**src/rtl/mem_pkg.sv**
```systemverilog
// ---------------------------------------------------------------------------
// mem_pkg : shared types and constants for the host-side memory sequencer
// Revision: 1.0
// ---------------------------------------------------------------------------
`default_nettype none

package mem_pkg;

  localparam int DEF_AW = 8;
  localparam int DEF_DW = 8;
  localparam int CNT_W  = 8;

  typedef enum logic [2:0] {
    WAIT_RDY  = 3'd0,
    IDLE      = 3'd1,
    ISSUE     = 3'd2,
    WAIT_DATA = 3'd3,
    ERR       = 3'd4
  } state_t;

endpackage

`default_nettype wire

```
**src/rtl/mem_lat_cnt.sv**
```systemverilog
// ---------------------------------------------------------------------------
// mem_lat_cnt : clearable up-counter with equality compare against cmp_i
// Revision: 1.0
// ---------------------------------------------------------------------------
`default_nettype none

module mem_lat_cnt
  import mem_pkg::*;
#(
  parameter int W = CNT_W
) (
  input  logic         clk,
  input  logic         rst_n,
  input  logic         clr_i,
  input  logic         inc_i,
  input  logic [W-1:0] cmp_i,
  output logic         eq_o
);

  logic [W-1:0] cnt_q;
  logic [W-1:0] cnt_d;

  // Clear wins over increment.
  always_comb begin
    cnt_d = cnt_q;
    if (clr_i) begin
      cnt_d = '0;
    end else if (inc_i) begin
      cnt_d = cnt_q + W'(1);
    end
  end

  always_ff @(posedge clk or negedge rst_n) begin
    if (!rst_n) begin
      cnt_q <= '0;
    end else begin
      cnt_q <= cnt_d;
    end
  end

  assign eq_o = (cnt_q == cmp_i);

endmodule

`default_nettype wire

```
**src/rtl/mem_host_seq.sv**
```systemverilog
// ---------------------------------------------------------------------------
// mem_host_seq : waits for memory readiness, then issues single accesses
// Revision: 1.0
// ---------------------------------------------------------------------------
`default_nettype none

module mem_host_seq
  import mem_pkg::*;
#(
  parameter int AW      = DEF_AW,
  parameter int DW      = DEF_DW,
  parameter int RD_LAT  = 2,
  parameter int TIMEOUT = 15
) (
  input  logic          pulse,
  input  logic          rst,
  input  logic          mem_ready,
  input  logic          req_valid,
  input  logic          req_we,
  input  logic [AW-1:0] req_addr,
  input  logic [DW-1:0] req_wdata,
  output logic          req_ready,
  output logic          mem_en,
  output logic          mem_we,
  output logic [AW-1:0] mem_addr,
  output logic [DW-1:0] mem_wdata,
  input  logic [DW-1:0] mem_rdata,
  output logic          rsp_valid,
  output logic [DW-1:0] rsp_rdata,
  output logic          init_done,
  output logic          init_err
);

  localparam logic [CNT_W-1:0] TO_CMP  = CNT_W'(TIMEOUT);
  // Latency counter is 0 on the ISSUE edge (accept + 1), so compare one lower.
  localparam logic [CNT_W-1:0] LAT_CMP = CNT_W'(RD_LAT - 1);

  state_t        state_q;
  logic          req_ready_q;
  logic          mem_en_q;
  logic          mem_we_q;
  logic [AW-1:0] mem_addr_q;
  logic [DW-1:0] mem_wdata_q;
  logic          rsp_valid_q;
  logic [DW-1:0] rsp_rdata_q;
  logic          init_done_q;
  logic          init_err_q;

  logic to_clr, to_inc, to_eq;
  logic lat_clr, lat_inc, lat_eq;

  assign to_clr  = (state_q != WAIT_RDY);
  assign to_inc  = (state_q == WAIT_RDY) && !mem_ready && !to_eq;
  assign lat_clr = (state_q == IDLE);
  assign lat_inc = (state_q == ISSUE) || (state_q == WAIT_DATA);

  mem_lat_cnt #(.W(CNT_W)) u_to_cnt (
    .clk   (pulse),
    .rst_n (rst),
    .clr_i (to_clr),
    .inc_i (to_inc),
    .cmp_i (TO_CMP),
    .eq_o  (to_eq)
  );

  mem_lat_cnt #(.W(CNT_W)) u_lat_cnt (
    .clk   (pulse),
    .rst_n (rst),
    .clr_i (lat_clr),
    .inc_i (lat_inc),
    .cmp_i (LAT_CMP),
    .eq_o  (lat_eq)
  );

  always_ff @(posedge pulse or negedge rst) begin
    if (!rst) begin
      state_q     <= WAIT_RDY;
      req_ready_q <= 1'b0;
      mem_en_q    <= 1'b0;
      mem_we_q    <= 1'b0;
      mem_addr_q  <= '0;
      mem_wdata_q <= '0;
      rsp_valid_q <= 1'b0;
      rsp_rdata_q <= '0;
      init_done_q <= 1'b0;
      init_err_q  <= 1'b0;
    end else begin
      mem_en_q    <= 1'b0;
      rsp_valid_q <= 1'b0;
      case (state_q)
        WAIT_RDY: begin
          if (mem_ready) begin
            state_q     <= IDLE;
            init_done_q <= 1'b1;
            req_ready_q <= 1'b1;
          end else if (to_eq) begin
            state_q    <= ERR;
            init_err_q <= 1'b1;
          end
        end
        IDLE: begin
          if (req_valid && req_ready_q) begin
            state_q     <= ISSUE;
            req_ready_q <= 1'b0;
            mem_en_q    <= 1'b1;
            mem_we_q    <= req_we;
            mem_addr_q  <= req_addr;
            mem_wdata_q <= req_wdata;
          end else if (!mem_ready) begin
            state_q     <= WAIT_RDY;
            req_ready_q <= 1'b0;
            init_done_q <= 1'b0;
          end
        end
        ISSUE: begin
          if (mem_we_q) begin
            state_q     <= IDLE;
            req_ready_q <= 1'b1;
            rsp_valid_q <= 1'b1;
            rsp_rdata_q <= '0;
          end else if (lat_eq) begin
            state_q     <= IDLE;
            req_ready_q <= 1'b1;
            rsp_valid_q <= 1'b1;
            rsp_rdata_q <= mem_rdata;
          end else begin
            state_q <= WAIT_DATA;
          end
        end
        WAIT_DATA: begin
          if (lat_eq) begin
            state_q     <= IDLE;
            req_ready_q <= 1'b1;
            rsp_valid_q <= 1'b1;
            rsp_rdata_q <= mem_rdata;
          end
        end
        ERR: begin
          req_ready_q <= 1'b0;
          init_done_q <= 1'b0;
          init_err_q  <= 1'b1;
        end
        default: begin
          state_q <= WAIT_RDY;
        end
      endcase
    end
  end

  assign req_ready = req_ready_q;
  assign mem_en    = mem_en_q;
  assign mem_we    = mem_we_q;
  assign mem_addr  = mem_addr_q;
  assign mem_wdata = mem_wdata_q;
  assign rsp_valid = rsp_valid_q;
  assign rsp_rdata = rsp_rdata_q;
  assign init_done = init_done_q;
  assign init_err  = init_err_q;

endmodule

`default_nettype wire

```
**config.mk**
```make
export PLATFORM = asap7
export DESIGN_NAME = mem_host_seq
export DESIGN_NICKNAME = d
export VERILOG_FILES = /design/src/rtl/mem_pkg.sv /design/src/rtl/mem_lat_cnt.sv /design/src/rtl/mem_host_seq.sv
export SDC_FILE = /design/constraint.sdc
export NUM_CORES = 1
export LEC_CHECK = 0
export BUFFER_PORTS_ARGS = -buffer_cell BUFx2_ASAP7_75t_R
export CORE_UTILIZATION = 50
export CORNER = BC
export DETAILED_ROUTE_END_ITERATION = 8
export PLACE_DENSITY = 0.75
export SLEW_MARGIN = 40
export SYNTH_ARGS = -nofsm -noshare
export SYNTH_HDL_FRONTEND = slang
export SYNTH_SLANG_ARGS = --single-unit
```
**constraint.sdc**
```tcl
# times in ps, capacitances in fF
create_clock -name pulse -period 360 [get_ports pulse]
set_clock_uncertainty 20 [all_clocks]
set_input_delay 18 -clock pulse [delete_from_list [all_inputs] [get_ports pulse]]
set_output_delay 18 -clock pulse [all_outputs]
set_load 1 [all_outputs]
```
# Yosys cells after proc, flatten, opt, wreduce, memory -nomap -nowiden
# Index checks and enable logic that the tools add are counted.
# op_classes
add_sub_neg,2
n_eq_ne,14
muxes,31
n_bitwise,1
n_reduce_logical,19
# ops
operator,n
8-bit 2-to-1 mux,6
"8-bit by 1-bit adder with 8-bit output, second input constant",2
8-bit one-hot mux with 2 select lines,1
3-bit 2-to-1 mux,5
3-bit one-hot mux with 5 select lines,1
1-bit 2-to-1 mux,12
"2-bit inequality test, second input constant",6
"8-bit by 1-bit == test with 1-bit output, second input constant",1
"8-bit by 4-bit == test with 1-bit output, second input constant",1
4-bit AND reduction,2
2-bit nonzero test,4
"3-bit by 2-bit == test with 1-bit output, second input constant",2
3-bit AND reduction,2
3-bit nonzero test,2
1-bit one-hot mux with 5 select lines,1
5-bit nonzero test,1
2-bit 2-to-1 mux,2
1-bit one-hot mux with 2 select lines,2
"3-bit by 1-bit == test with 1-bit output, second input constant",1
"3-bit == test, second input constant",1
1-bit logical AND,3
3-bit zero test,1
"3-bit by 2-bit inequality test with 1-bit output, second input constant",1
"3-bit inequality test, second input constant",1
other kinds (5),6
# totals
ff_bits,49
inputBits,29
out_inout_bits,30
wordCells,79

# Depth between registers and ports, before layout
# Gate-level depths: netlist of the first run.
# logic_depth
depth_word,5
mapped_depth,7
ltp_nobuf,4

# Modules after synthesis
# From an unflattened synthesis of the first run, not the netlist that was laid out.
# unflattened
cells_unflattened,252
area_unflattened_um2,37.602
# by_module_without_submodules
mod,n_inst,cells_per_inst,area_per_inst_um2,seq_area_each_um2
mem_host_seq,1,164,23.343,12.510
mem_lat_cnt,2,44,7.130,3.033

# Least setup slack after synthesis of the first run
# No wires, ideal clock.
# synth_timing
kind,register to register
start,register u_to_cnt.cnt_q[0]
end,register u_to_cnt.cnt_q[7]
setup_time_ps,14.7
t_arrival_ps,171.4
required_ps,325.3
path_slack_ps,153.9
path_stages_with_launch,5
path_buffers,0
period_less_slack_ps,206.1
cell_sequence,DFFASRHQNx1 -> OR5x1 -> OR4x2 -> XOR2x2 -> AND2x2
# synth_between
elab_chain_len,4
elab_cells_between_ends,7
cone_classes,add/sub: 1; eq/ne: 1; mux: 2; reduce/logical: 3
# synth_lines
item,line_no,source
"start, declared",mem_lat_cnt.sv:20,logic [W-1:0] cnt_q;
"start signal, assigned",mem_lat_cnt.sv:37,cnt_q <= cnt_d;
"parallel branches: the longest is 4 deep, another holds 8-bit by 1-bit adder with 8-bit output",-,
# Several ways; the timed one is not identified. The select of a mux whose other input is x is not followed.
# A chain may end at the register's enable or synchronous reset.

# Worst setup path after layout of the first run
# layout_timing
start,register state_q[2]
end,"register mem_addr_q[5], in the netlist mem_addr[5]"
# layout_between
elab_chain_len,2
# layout_lines
item,line_no,source
"start, declared",mem_host_seq.sv:38,state_t state_q;
"start signal, assigned",mem_host_seq.sv:77,state_q <= WAIT_RDY;
"start signal, assigned",mem_host_seq.sv:93,state_q <= IDLE;
"start signal, assigned",mem_host_seq.sv:97,state_q <= ERR;
3-bit by 1-bit == test with 1-bit output,mem_host_seq.sv:90,case (state_q)
2-bit AND reduction (no line),-,
"end signal, assigned",mem_host_seq.sv:107,mem_addr_q <= req_addr;
"end, declared",mem_host_seq.sv:42,logic [AW-1:0] mem_addr_q;
# Every way passes these cells.

==> results of run 1 <==
==> cell families after synthesis <==
| logic type | after synthesis | synth area share, % |
|---|---|---|
| and+or+nand+nor | 70 | 18.5 |
| AOI/OAI and AO/OA | 66 | 20.1 |
| buffers and inverters | 50 | 8.01 |
| DFF | 49 | 52.3 |
| xor gates and xnor gates | 2 | 0.904 |
| other | 1 | 0.123 |
==> per-layer routing <==
metal  GRT usage [%]  part of all wire, %  vias to the layer above
M7                 0                    0                        -
M6                 0                    0                        0
M5              2.96                  4.2                        0
M4              3.10                   10                       38
M3              18.6                   52                      167
M2              18.2                   33                     1578
M1                 -                    -                     1114
==> state kept, by name, summed over array words and instances (netlist names) <==
| signal | cells |
|---|---|
| mem_en | 1 |
| init_done | 1 |
| u_to_cnt.cnt_q | 8 |
| mem_addr | 8 |
| state_q | 3 |
| req_ready | 1 |
| mem_we | 1 |
| rsp_rdata | 8 |
| init_err | 1 |
| rsp_valid | 1 |
| u_lat_cnt.cnt_q | 8 |
| mem_wdata | 8 |
==> area by class of cell <==
class	count	area (um^2)	area share, %
Clock buffer	8	0.904	1.82
Inverter	41	1.82	3.68
Multi-Input combinational cell	138	14.0	28.3
Sequential cell	49	18.6	37.5
Tap cell	60	1.75	3.53
Tie cell	49	2.14	4.32
Timing Repair Buffer	142	10.4	20.9
==> power groups by stage <==
stage,Combinational (uW),Clock (uW),Sequential [uW]
global route,492,130,309
floorplan,315,0,298
finish,472,124,305
global placement,382,0,309
detailed placement,386,0,310
CTS,465,124,304
==> worst min path at each step <==
stage	start	to	slack, ps	depth (start not counted)
6_report	req_wdata[7]	mem_wdata[7]	2	5
5_1_grt	req_wdata[7]	mem_wdata[7]	1	5
4_1_cts	mem_ready	state_q[0]	0.6	4
3_5_place_dp	req_wdata[5]	mem_wdata[5]	13	2
3_3_place_gp	req_wdata[3]	mem_wdata[3]	13	2
2_1_floorplan	rst	init_done	-19	0
==> worst min-delay path, stage by stage <==
cell    delay (ps)
BUFx2           10
BUFx2           12
BUFx2           12
AO21x1          14
BUFx2           13
==> stage by stage <==
stage	worst slack, ps	utilization (%)	cells
2_1_floorplan	154	-	286
3_3_place_gp	111	62.8	395
3_5_place_dp	108	62.8	395
4_1_cts	92.3	73.0	486
5_1_grt	80.5	73.1	487
6_report	87.7	73.1	487
==> placed cells by master (no fill, tap or decap) <==
cell type,n
BUFx2,148
DFFASRHQNx1,49
TIEHIx1,49
INVx1,40
AND2x2,22
AO21x1,22
OA211x2,13
NAND2x1,10
AND3x1,10
AO21x2,9
OAI21x1,6
AOI21x1,6
OR4x1,4
AND4x1,4
OR3x1,4
OA21x2,4
NOR2x1,4
OR2x2,4
OAI22x1,3
AOI211x1,2
BUFx12,2
NAND2x2,1
INVx3,1
OR3x2,1
AND2x4,1
OR2x4,1
NOR3x1,1
XNOR2x2,1
OR5x1,1
OR4x2,1
XOR2x2,1
OA222x2,1
OR3x4,1
==> what timing repair did <==
| item | CTS | global route |
|---|---|---|
| hold buffers | 83 | 1 |
| gates resized for setup | 0 | 0 |
| hold endpoints to repair | 82 | 1 |
==> results.py, run 1 <==
metrics = {
    "power_and_ir_drop": {
        "p_per_area_mw_per_mm2": 18200,
        "p_leak_uw": 0.0230,
        "p_int_uw": 595,
        "power_frac_seq_pct": 33.8,
        "pwr-share-clk_pct": 13.7,
        "switching_share_pct": 33.9,
        "total_power_uw": 900,
        "combPwrFrac_pct": 52.5,
        "irDropWorstVdd_v": 0.00416,
        "p_switching_uw": 305,
    },
    "logic_synthesis": {
        "ys_async_sr_fraction_pct": 100,
        "synth_top_area_share_pct": 52.3,
        "ys_seq_area_share_pct": 52.3,
        "synth_top_cell_by_area": "DFFASRHQNx1",
        "synth_warnings": 1,
        "synthCells": 238,
        "synth.top_cells.by_area": "DFFASRHQNx1 52%, AND2x2 5.4%, AO21x1 5.4%, INVx1 4.9%, OA211x2 4.3%",
        "synth_area_um2": 35.5,
        "yosys.cell_types.count": 35,
        "ys_ff_latch": 49,
        "synth_top_cells_by_count": "49 x DFFASRHQNx1, 40 x INVx1, 22 x AND2x2, 22 x AO21x1, 13 x OA211x2",
        "synthFlopType": "DFFASRHQNx1",
        "post-synth-top-count-cell": "DFFASRHQNx1",
        "syn_area_per_cell_um2": 0.149,
    },
    "setup_path": {
        "cp_slowest_cell": "DFFASRHQNx1",
        "cp-endpoint": "mem_addr[5]",
        "cp.required_ps": 370,
        "crit_path_start_kind": "flip-flop",
        "max_stage_delay_ps": 84,
        "path_depth": 5,
        "cp-end-kind": "flip-flop",
        "reg2reg_from": "state_q[2]",
        "cp_cell_sequence": "NAND2x2, OR4x1, INVx3, AO21x2, BUFx2",
        "cp_max_fo": 19,
        "worstRegToRegCells": 5,
        "timing.rr.end": "mem_addr[5]",
        "cp_data_arrival_time_ps": 283,
        "crit_family": "flip-flops",
        "r2r_slack_ps": 88,
        "crit_type": "flip-flop to flip-flop",
        "cp_num_buf_inv": 2,
        "cp-startpoint": "state_q[2]",
    },
    "drt": {
        "first_iter_violations": 54,
        "routed_wl_um": 767,
        "via_per_inst": 5.95,
        "drc": 0,
        "firstDrtPassIters": 4,
        "wl_m3_um": 398,
        "ant_nets": 0,
        "m2Wirelength_um": 256,
        "wl_per_cell_um": 1.57,
        "num_vias": 2897,
        "wl_m4_um": 80,
    },
    "layout": {
        "nNetsFinal": 455,
        "fin_area_um2": 49.6,
        "drive_gt1_share_pct": 49.6,
        "synthToLayoutAreaGrowth_pct": 39.7,
        "fillers": 334,
        "n_antenna_cell": 0,
    },
    "sta": {
        "fin_setup_tns_ps": 0,
        "slew_headroom_pct": 61.4,
        "finalHoldViolCount": 0,
        "rsz0062_at_grt": "false",
        "worst_pin_slew_ps": 124,
        "setup_viol_count_final": 0,
        "period_needed_ps": 272,
        "whs_ps": 1.88,
        "slew_violations": 0,
        "max_freq_ghz": 3.67,
        "period_share_pct": 75.6,
    },
    "place": {
        "placed_area_um2": 42.5,
        "gp_congestion": 0.511,
        "port_buffers": 58,
        "hpwl_um": 459,
    },
    "floorplanning": {
        "core_area_um2": 67.8,
        "dieWidth_um": 10.4,
        "start_util_pct": 52.3,
        "ios": 59,
        "row_count": 30,
        "dieHeight_um": 10.4,
        "dieArea_um2": 109,
    },
    "clock_network": {
        "clk_latency_ps": 40,
        "htree_levels": 2,
        "clk_pin_slew_ps": 33,
        "postCtsSetupRepairBufs": 0,
        "root_buffer": "BUFx2",
        "cts_max_path_buffers": 2,
        "cts_buffers": 5,
        "tritoncts": "built",
        "cts.sinks": 49,
    },
    "job": {
        "cap_violations": 0,
    },
    "min_path": {
        "hp-class": "input port to flip-flop",
    },
    "global_routing": {
        "grt_max_degree": 36,
        "grt_pass1_wl_mm": 1.26,
        "grt_pass1_vias": 2778,
        "grt_overflow": 0,
        "grt_usage_pct": 8.79,
    },
    "status": {
        "status": "finished, final reports clean",
    },
}
Note: power is estimated with default switching activity, not from simulation.
==> run 2, diff against run 1 <==
==> constraint.sdc (replaced) <==
# times in ps, capacitances in fF
create_clock -name pulse -period 270 [get_ports pulse]
set_clock_uncertainty 20 [all_clocks]
set_input_delay 13.5 -clock pulse [delete_from_list [all_inputs] [get_ports pulse]]
set_output_delay 13.5 -clock pulse [all_outputs]
set_load 1 [all_outputs]
==> run 2 against run 1 <==
  * The flow now finishes with violations (hold timing)
  * Power increased by 30%
  * Critical path depth unchanged
  * Hold slack got worse by 5.2 ps
  * Routed wire length decreased by 6.9%
  * Fmax increased by 18%
  * Register-to-register slack got worse by 49 ps
  * Worst setup slack got worse by 49 ps
  * First-iteration DRC count decreased by 37%
  * Critical path type unchanged
  * Highest routed layer unchanged
==> results.py, run 2 (synthesized netlist as in run 1, its figures left out) <==
metrics = {
    "clock_network": {
        "clk_pin_slew_ps": 32,
        "cts.sinks": 49,
        "postCtsSetupRepairBufs": 0,
        "root_buffer": "BUFx2",
        "cts_buffers": 5,
        "clk_latency_ps": 41,
        "tritoncts": "built",
        "cts_max_path_buffers": 2,
        "cts_resized": 0,
        "htree_levels": 2,
    },
    "setup_path": {
        "cp_cell_sequence": "AND4x1, AND4x1, NAND2x1, OA211x2, BUFx2",
        "cp_max_fo": 11,
        "crit_path_frequent_cell": "AND4x1",
        "worstRegToRegCells": 5,
        "crit_type": "flip-flop to flip-flop",
        "cp_slowest_cell": "DFFASRHQNx1",
        "cp_data_arrival_time_ps": 252,
        "cp.required_ps": 291,
        "r2r_slack_ps": 39,
        "max_stage_delay_ps": 60,
        "crit_path_start_kind": "flip-flop",
        "cp-end-kind": "flip-flop",
    },
    "sta": {
        "slew_violations": 0,
        "rsz0062_at_grt": "false",
        "fin_setup_tns_ps": 0,
        "period_share_pct": 85.5,
        "slew_headroom_pct": 50.6,
        "whs_ps": -3.35,
        "max_freq_ghz": 4.33,
        "setup_viol_count_final": 0,
        "period_needed_ps": 231,
        "finalHoldViolCount": 4,
        "worst_pin_slew_ps": 158,
        "fin_ws_ps": 39.0,
    },
    "drt": {
        "routed_wl_um": 714,
        "drc": 0,
        "first_iter_violations": 34,
        "via_per_inst": 5.65,
        "num_vias": 2842,
        "firstDrtPassIters": 4,
        "ant_nets": 0,
        "wl_per_cell_um": 1.42,
    },
    "layout": {
        "final_cell_mix": "162 x BUFx2, 49 x DFFASRHQNx1, 49 x TIEHIx1, 40 x INVx1",
        "nNetsFinal": 472,
        "layout_commonest_cell": "BUFx2",
        "fillers": 335,
        "drive_gt1_share_pct": 51.5,
        "fin_util_pct": 74.6,
        "multiInputGateArea_um2": 14.0,
        "synthToLayoutAreaGrowth_pct": 42.6,
        "seqCellArea_um2": 18.6,
        "n_antenna_cell": 0,
    },
    "floorplanning": {
        "dieArea_um2": 109,
        "core_area_um2": 67.8,
        "row_count": 30,
        "dieHeight_um": 10.4,
        "start_util_pct": 52.3,
        "ios": 59,
        "dieWidth_um": 10.4,
    },
    "global_routing": {
        "grt_pass1_wl_mm": 1.22,
        "grt_pass1_vias": 2844,
        "grt_usage_pct": 8.51,
        "grt_overflow": 0,
        "grt_max_degree": 50,
    },
    "job": {
        "cap_violations": 0,
    },
    "min_path": {
        "hp-class": "input port to asynchronous set/reset pin",
    },
    "power_and_ir_drop": {
        "p_leak_uw": 0.0237,
        "irDropWorstVdd_v": 0.00551,
        "p_per_area_mw_per_mm2": 23200,
    },
    "place": {
        "gp_congestion": 0.537,
        "place_ws_ps": 53.8,
        "hpwl_um": 456,
        "port_buffers": 58,
    },
    "status": {
        "status": "finished with violations",
        "violations": "hold timing",
    },
}
-- run 2: cell count changes in the layout (fill, tap and decap cells not counted) --
cell,change
INVx3,+1
BUFx12,-1
BUFx2,+14
BUFx3,+2
-- run 2: final timing paths --
path / startpoint / to
max: u_lat_cnt.cnt_q[4] / rsp_rdata[7]
min: rst / mem_wdata[7]
max reg2reg: u_lat_cnt.cnt_q[4] / rsp_rdata[7]
min reg2reg: u_lat_cnt.cnt_q[5] / u_lat_cnt.cnt_q[5]
max in group asynchronous: rst / req_ready
min in group pulse: mem_rdata[6] / rsp_rdata[6]
-- run 2: repair_timing --
item,CTS,global route
hold buffers,99,0
hold endpoints to repair,84,0
endpoints found under the setup margin,0,0
-- run 2: per-layer routing --
| metal | vias to the layer above | routed length, um | GRT usage, % |
|---|---|---|---|
| M4 | 35 | 77 | 3.07 |
| M3 | 171 | 371 | 18.8 |
| M7 | - | 0 | 0 |
| M2 | 1489 | 236 | 16.9 |
| M5 | 0 | 28 | 2.57 |
| M6 | 0 | 0 | 0 |
| M1 | 1147 | - | - |
-- run 2: critical path: cells and delay by family (launching register included) --
family	cells	cell delay, ps
flip-flops	1	60
buffers and inverters	1	14
AND/OR/NAND/NOR	3	105
AO/OA/AOI/OAI	1	32
-- run 2: layout make-up --
class,instances,share of cell area (%)
multi-input cells,138,27.7
tie cells,49,4.24
repair buffers,159,23.0
clock inverters,1,0.144
clock buffers,6,1.18
well taps,60,3.46
flip-flops and latches,49,36.7
inverters,41,3.60
-- run 2: metrics by stage --
stage | instance area (um^2) | total power, uW | cells
2_1_floorplan | 37.6 | 817 | 286
3_3_place_gp | 42.7 | 921 | 397
3_5_place_dp | 42.7 | 926 | 397
4_1_cts | 50.6 | 1170 | 503
5_1_grt | 50.6 | 1210 | 503
6_report | 50.6 | 1170 | 503
-- run 2: report_power, final --
group / total (uW) / internal, uW / leakage [uW] / switching (uW)
combinational: 630 / 363 / 0.0179 / 267
clock: 137 / 52.6 / 0.000495 / 84.0
sequential: 405 / 355 / 0.00535 / 50.9
==> run 3, diff against run 2 <==
==> constraint.sdc (replaced) <==
# times in ps, capacitances in fF
create_clock -name pulse -period 250 [get_ports pulse]
set_clock_uncertainty 20 [all_clocks]
set_input_delay 12.5 -clock pulse [delete_from_list [all_inputs] [get_ports pulse]]
set_output_delay 12.5 -clock pulse [all_outputs]
set_load 1 [all_outputs]
==> run 3 against run 2 <==
  * The flow still finishes with violations (hold timing)
  * Worst setup slack lost 25 ps
  * Cell count increased by 0.60%
  * Global-route usage is 0.57 points higher
  * Sequential share of layout area fell by 0.18 points
  * Combinational power grew 11%
  * Critical path depth stayed put
  * Utilization rose by 0.37 points
  * First-iteration DRC count rose by 85%
  * Sequential power rose by 6.7%
  * Largest power group unchanged
  * Highest routed layer unchanged
==> results.py, run 3 (synthesized netlist as in run 1, its figures left out) <==
metrics = {
    "power_and_ir_drop": {
        "p_int_uw": 839,
        "switching_share_pct": 34.9,
        "p_leak_uw": 0.0239,
        "p_per_area_mw_per_mm2": 25400,
        "pwr-share-clk_pct": 12.3,
        "p_switching_uw": 450,
        "power_frac_seq_pct": 33.5,
        "combPwrFrac_pct": 54.2,
        "irDropWorstVdd_v": 0.00518,
    },
    "layout": {
        "drive_gt1_share_pct": 51.8,
        "fin_util_pct": 75.0,
        "synthToLayoutAreaGrowth_pct": 43.3,
        "nNetsFinal": 474,
        "n_antenna_cell": 0,
        "layout_commonest_cell": "BUFx2",
        "final_cell_mix": "162 x BUFx2, 49 x DFFASRHQNx1, 49 x TIEHIx1, 40 x INVx1",
    },
    "floorplanning": {
        "dieWidth_um": 10.4,
        "core_area_um2": 67.8,
        "row_count": 30,
        "dieArea_um2": 109,
        "ios": 59,
        "start_util_pct": 52.3,
        "dieHeight_um": 10.4,
    },
    "global_routing": {
        "grt_usage_pct": 9.07,
        "grt_pass1_vias": 2944,
        "grt_overflow": 0,
        "grt_pass1_wl_mm": 1.30,
        "grt_max_degree": 50,
    },
    "setup_path": {
        "cp-end-kind": "flip-flop",
        "cp_cell_sequence": "AND4x1, AND4x1, NAND2x1, OA211x2, BUFx2",
        "crit_type": "flip-flop to flip-flop",
        "cp_max_fo": 11,
        "max_stage_delay_ps": 61,
        "cp_num_buf_inv": 1,
        "cp_slowest_cell": "DFFASRHQNx1",
        "crit_family": "simple AND/OR/NAND/NOR gates",
        "crit_path_start_kind": "flip-flop",
        "crit_path_frequent_cell": "AND4x1",
        "cp_data_arrival_time_ps": 259,
        "cp.required_ps": 273,
    },
    "place": {
        "port_buffers": 58,
        "hpwl_um": 480,
        "gp_congestion": 0.520,
    },
    "sta": {
        "fin_setup_tns_ps": 0,
        "whs_ps": -1.63,
        "rsz0062_at_grt": "false",
        "worst_pin_slew_ps": 168,
        "slew_headroom_pct": 47.5,
        "setup_viol_count_final": 0,
        "period_needed_ps": 236,
        "max_freq_ghz": 4.23,
        "slew_violations": 0,
        "finalHoldViolCount": 1,
        "period_share_pct": 94.5,
    },
    "drt": {
        "via_per_inst": 5.98,
        "num_vias": 3026,
        "ant_nets": 0,
        "routed_wl_um": 781,
        "wl_per_cell_um": 1.54,
        "first_iter_violations": 63,
        "wl_m4_um": 81,
        "wl_m3_um": 404,
        "firstDrtPassIters": 3,
        "drc": 0,
        "m2Wirelength_um": 268,
    },
    "clock_network": {
        "tritoncts": "built",
        "clk_latency_ps": 43,
        "clk_pin_slew_ps": 33,
        "root_buffer": "BUFx2",
        "cts.sinks": 49,
        "htree_levels": 2,
        "cts_buffers": 5,
        "cts_max_path_buffers": 2,
    },
    "status": {
        "status": "finished with violations",
        "violations": "hold timing",
    },
    "min_path": {
        "hp-class": "input port to asynchronous set/reset pin",
    },
    "job": {
        "cap_violations": 0,
    },
}
==> run 3: cell types whose count changed in the layout (fill, tap and decap cells not counted) <==
| cell | change |
|---|---|
| BUFx3 | +2 |
| INVx3 | +1 |
==> run 3: layout make-up <==
class                   instances  area, um^2
multi-input cells             138        14.0
fillers                       326        16.9
tie cells                      49        2.14
clock buffers                   6       0.598
repair buffers                161        11.8
clock inverters                 2       0.146
inverters                      41        1.82
flip-flops and latches         49        18.6
well taps                      60        1.75
==> run 3: power groups by stage <==
stage | registers [uW] | logic, uW | clock network (uW)
2_1_floorplan | 429 | 453 | 0
3_3_place_gp | 438 | 563 | 0
3_5_place_dp | 439 | 568 | 0
4_1_cts | 431 | 688 | 159
5_1_grt | 436 | 728 | 165
6_report | 432 | 699 | 159
==> run 3: per-stage QoR <==
step	hold slack, ps	instances	setup WS (ps)	cell area, um^2	power (uW)
floorplan	-24.4	286	43.9	37.6	882
global placement	7.54	399	35.4	42.9	1000
detailed placement	7.55	399	31.2	42.9	1010
CTS	1.10	506	16.8	50.9	1280
global route	1.24	506	6.40	50.9	1330
finish	-1.63	506	13.8	50.9	1290
==> run 3: repair_timing <==
item                                    4_1_cts  5_1_grt
endpoints found under the setup margin        0        0
endpoints found under the hold margin        83        0
setup buffers                                 0        0
resized for setup                             0        0
hold buffers                                 99        0
==> run 3: metal layers <==
layer  global-route usage (%)  share of wire [%]
M7                          0                  0
M6                          0                  0
M5                       2.54                3.5
M4                       3.40                 10
M3                       19.5                 52
M2                       18.6                 34
==> run 3: worst paths after layout <==
kind | from | end | slack [ps] | cells past startpoint
hold reg to reg | u_lat_cnt.cnt_q[5] | u_lat_cnt.cnt_q[5] | 29 | 1
setup reg to reg | u_lat_cnt.cnt_q[4] | rsp_rdata[7] | 14 | 5
min in group pulse | mem_rdata[0] | rsp_rdata[0] | 2 | 5
setup / recovery | u_lat_cnt.cnt_q[4] | rsp_rdata[7] | 14 | 5
max in group asynchronous | rst | u_lat_cnt.cnt_q[5] | 170 | 3
hold / removal | rst | mem_addr[3] | -2 | 3
==> run 3: tightest hold or removal path, cell delays in order <==
cell	delay [ps]
BUFx2	10
BUFx2	12
BUFx2	58
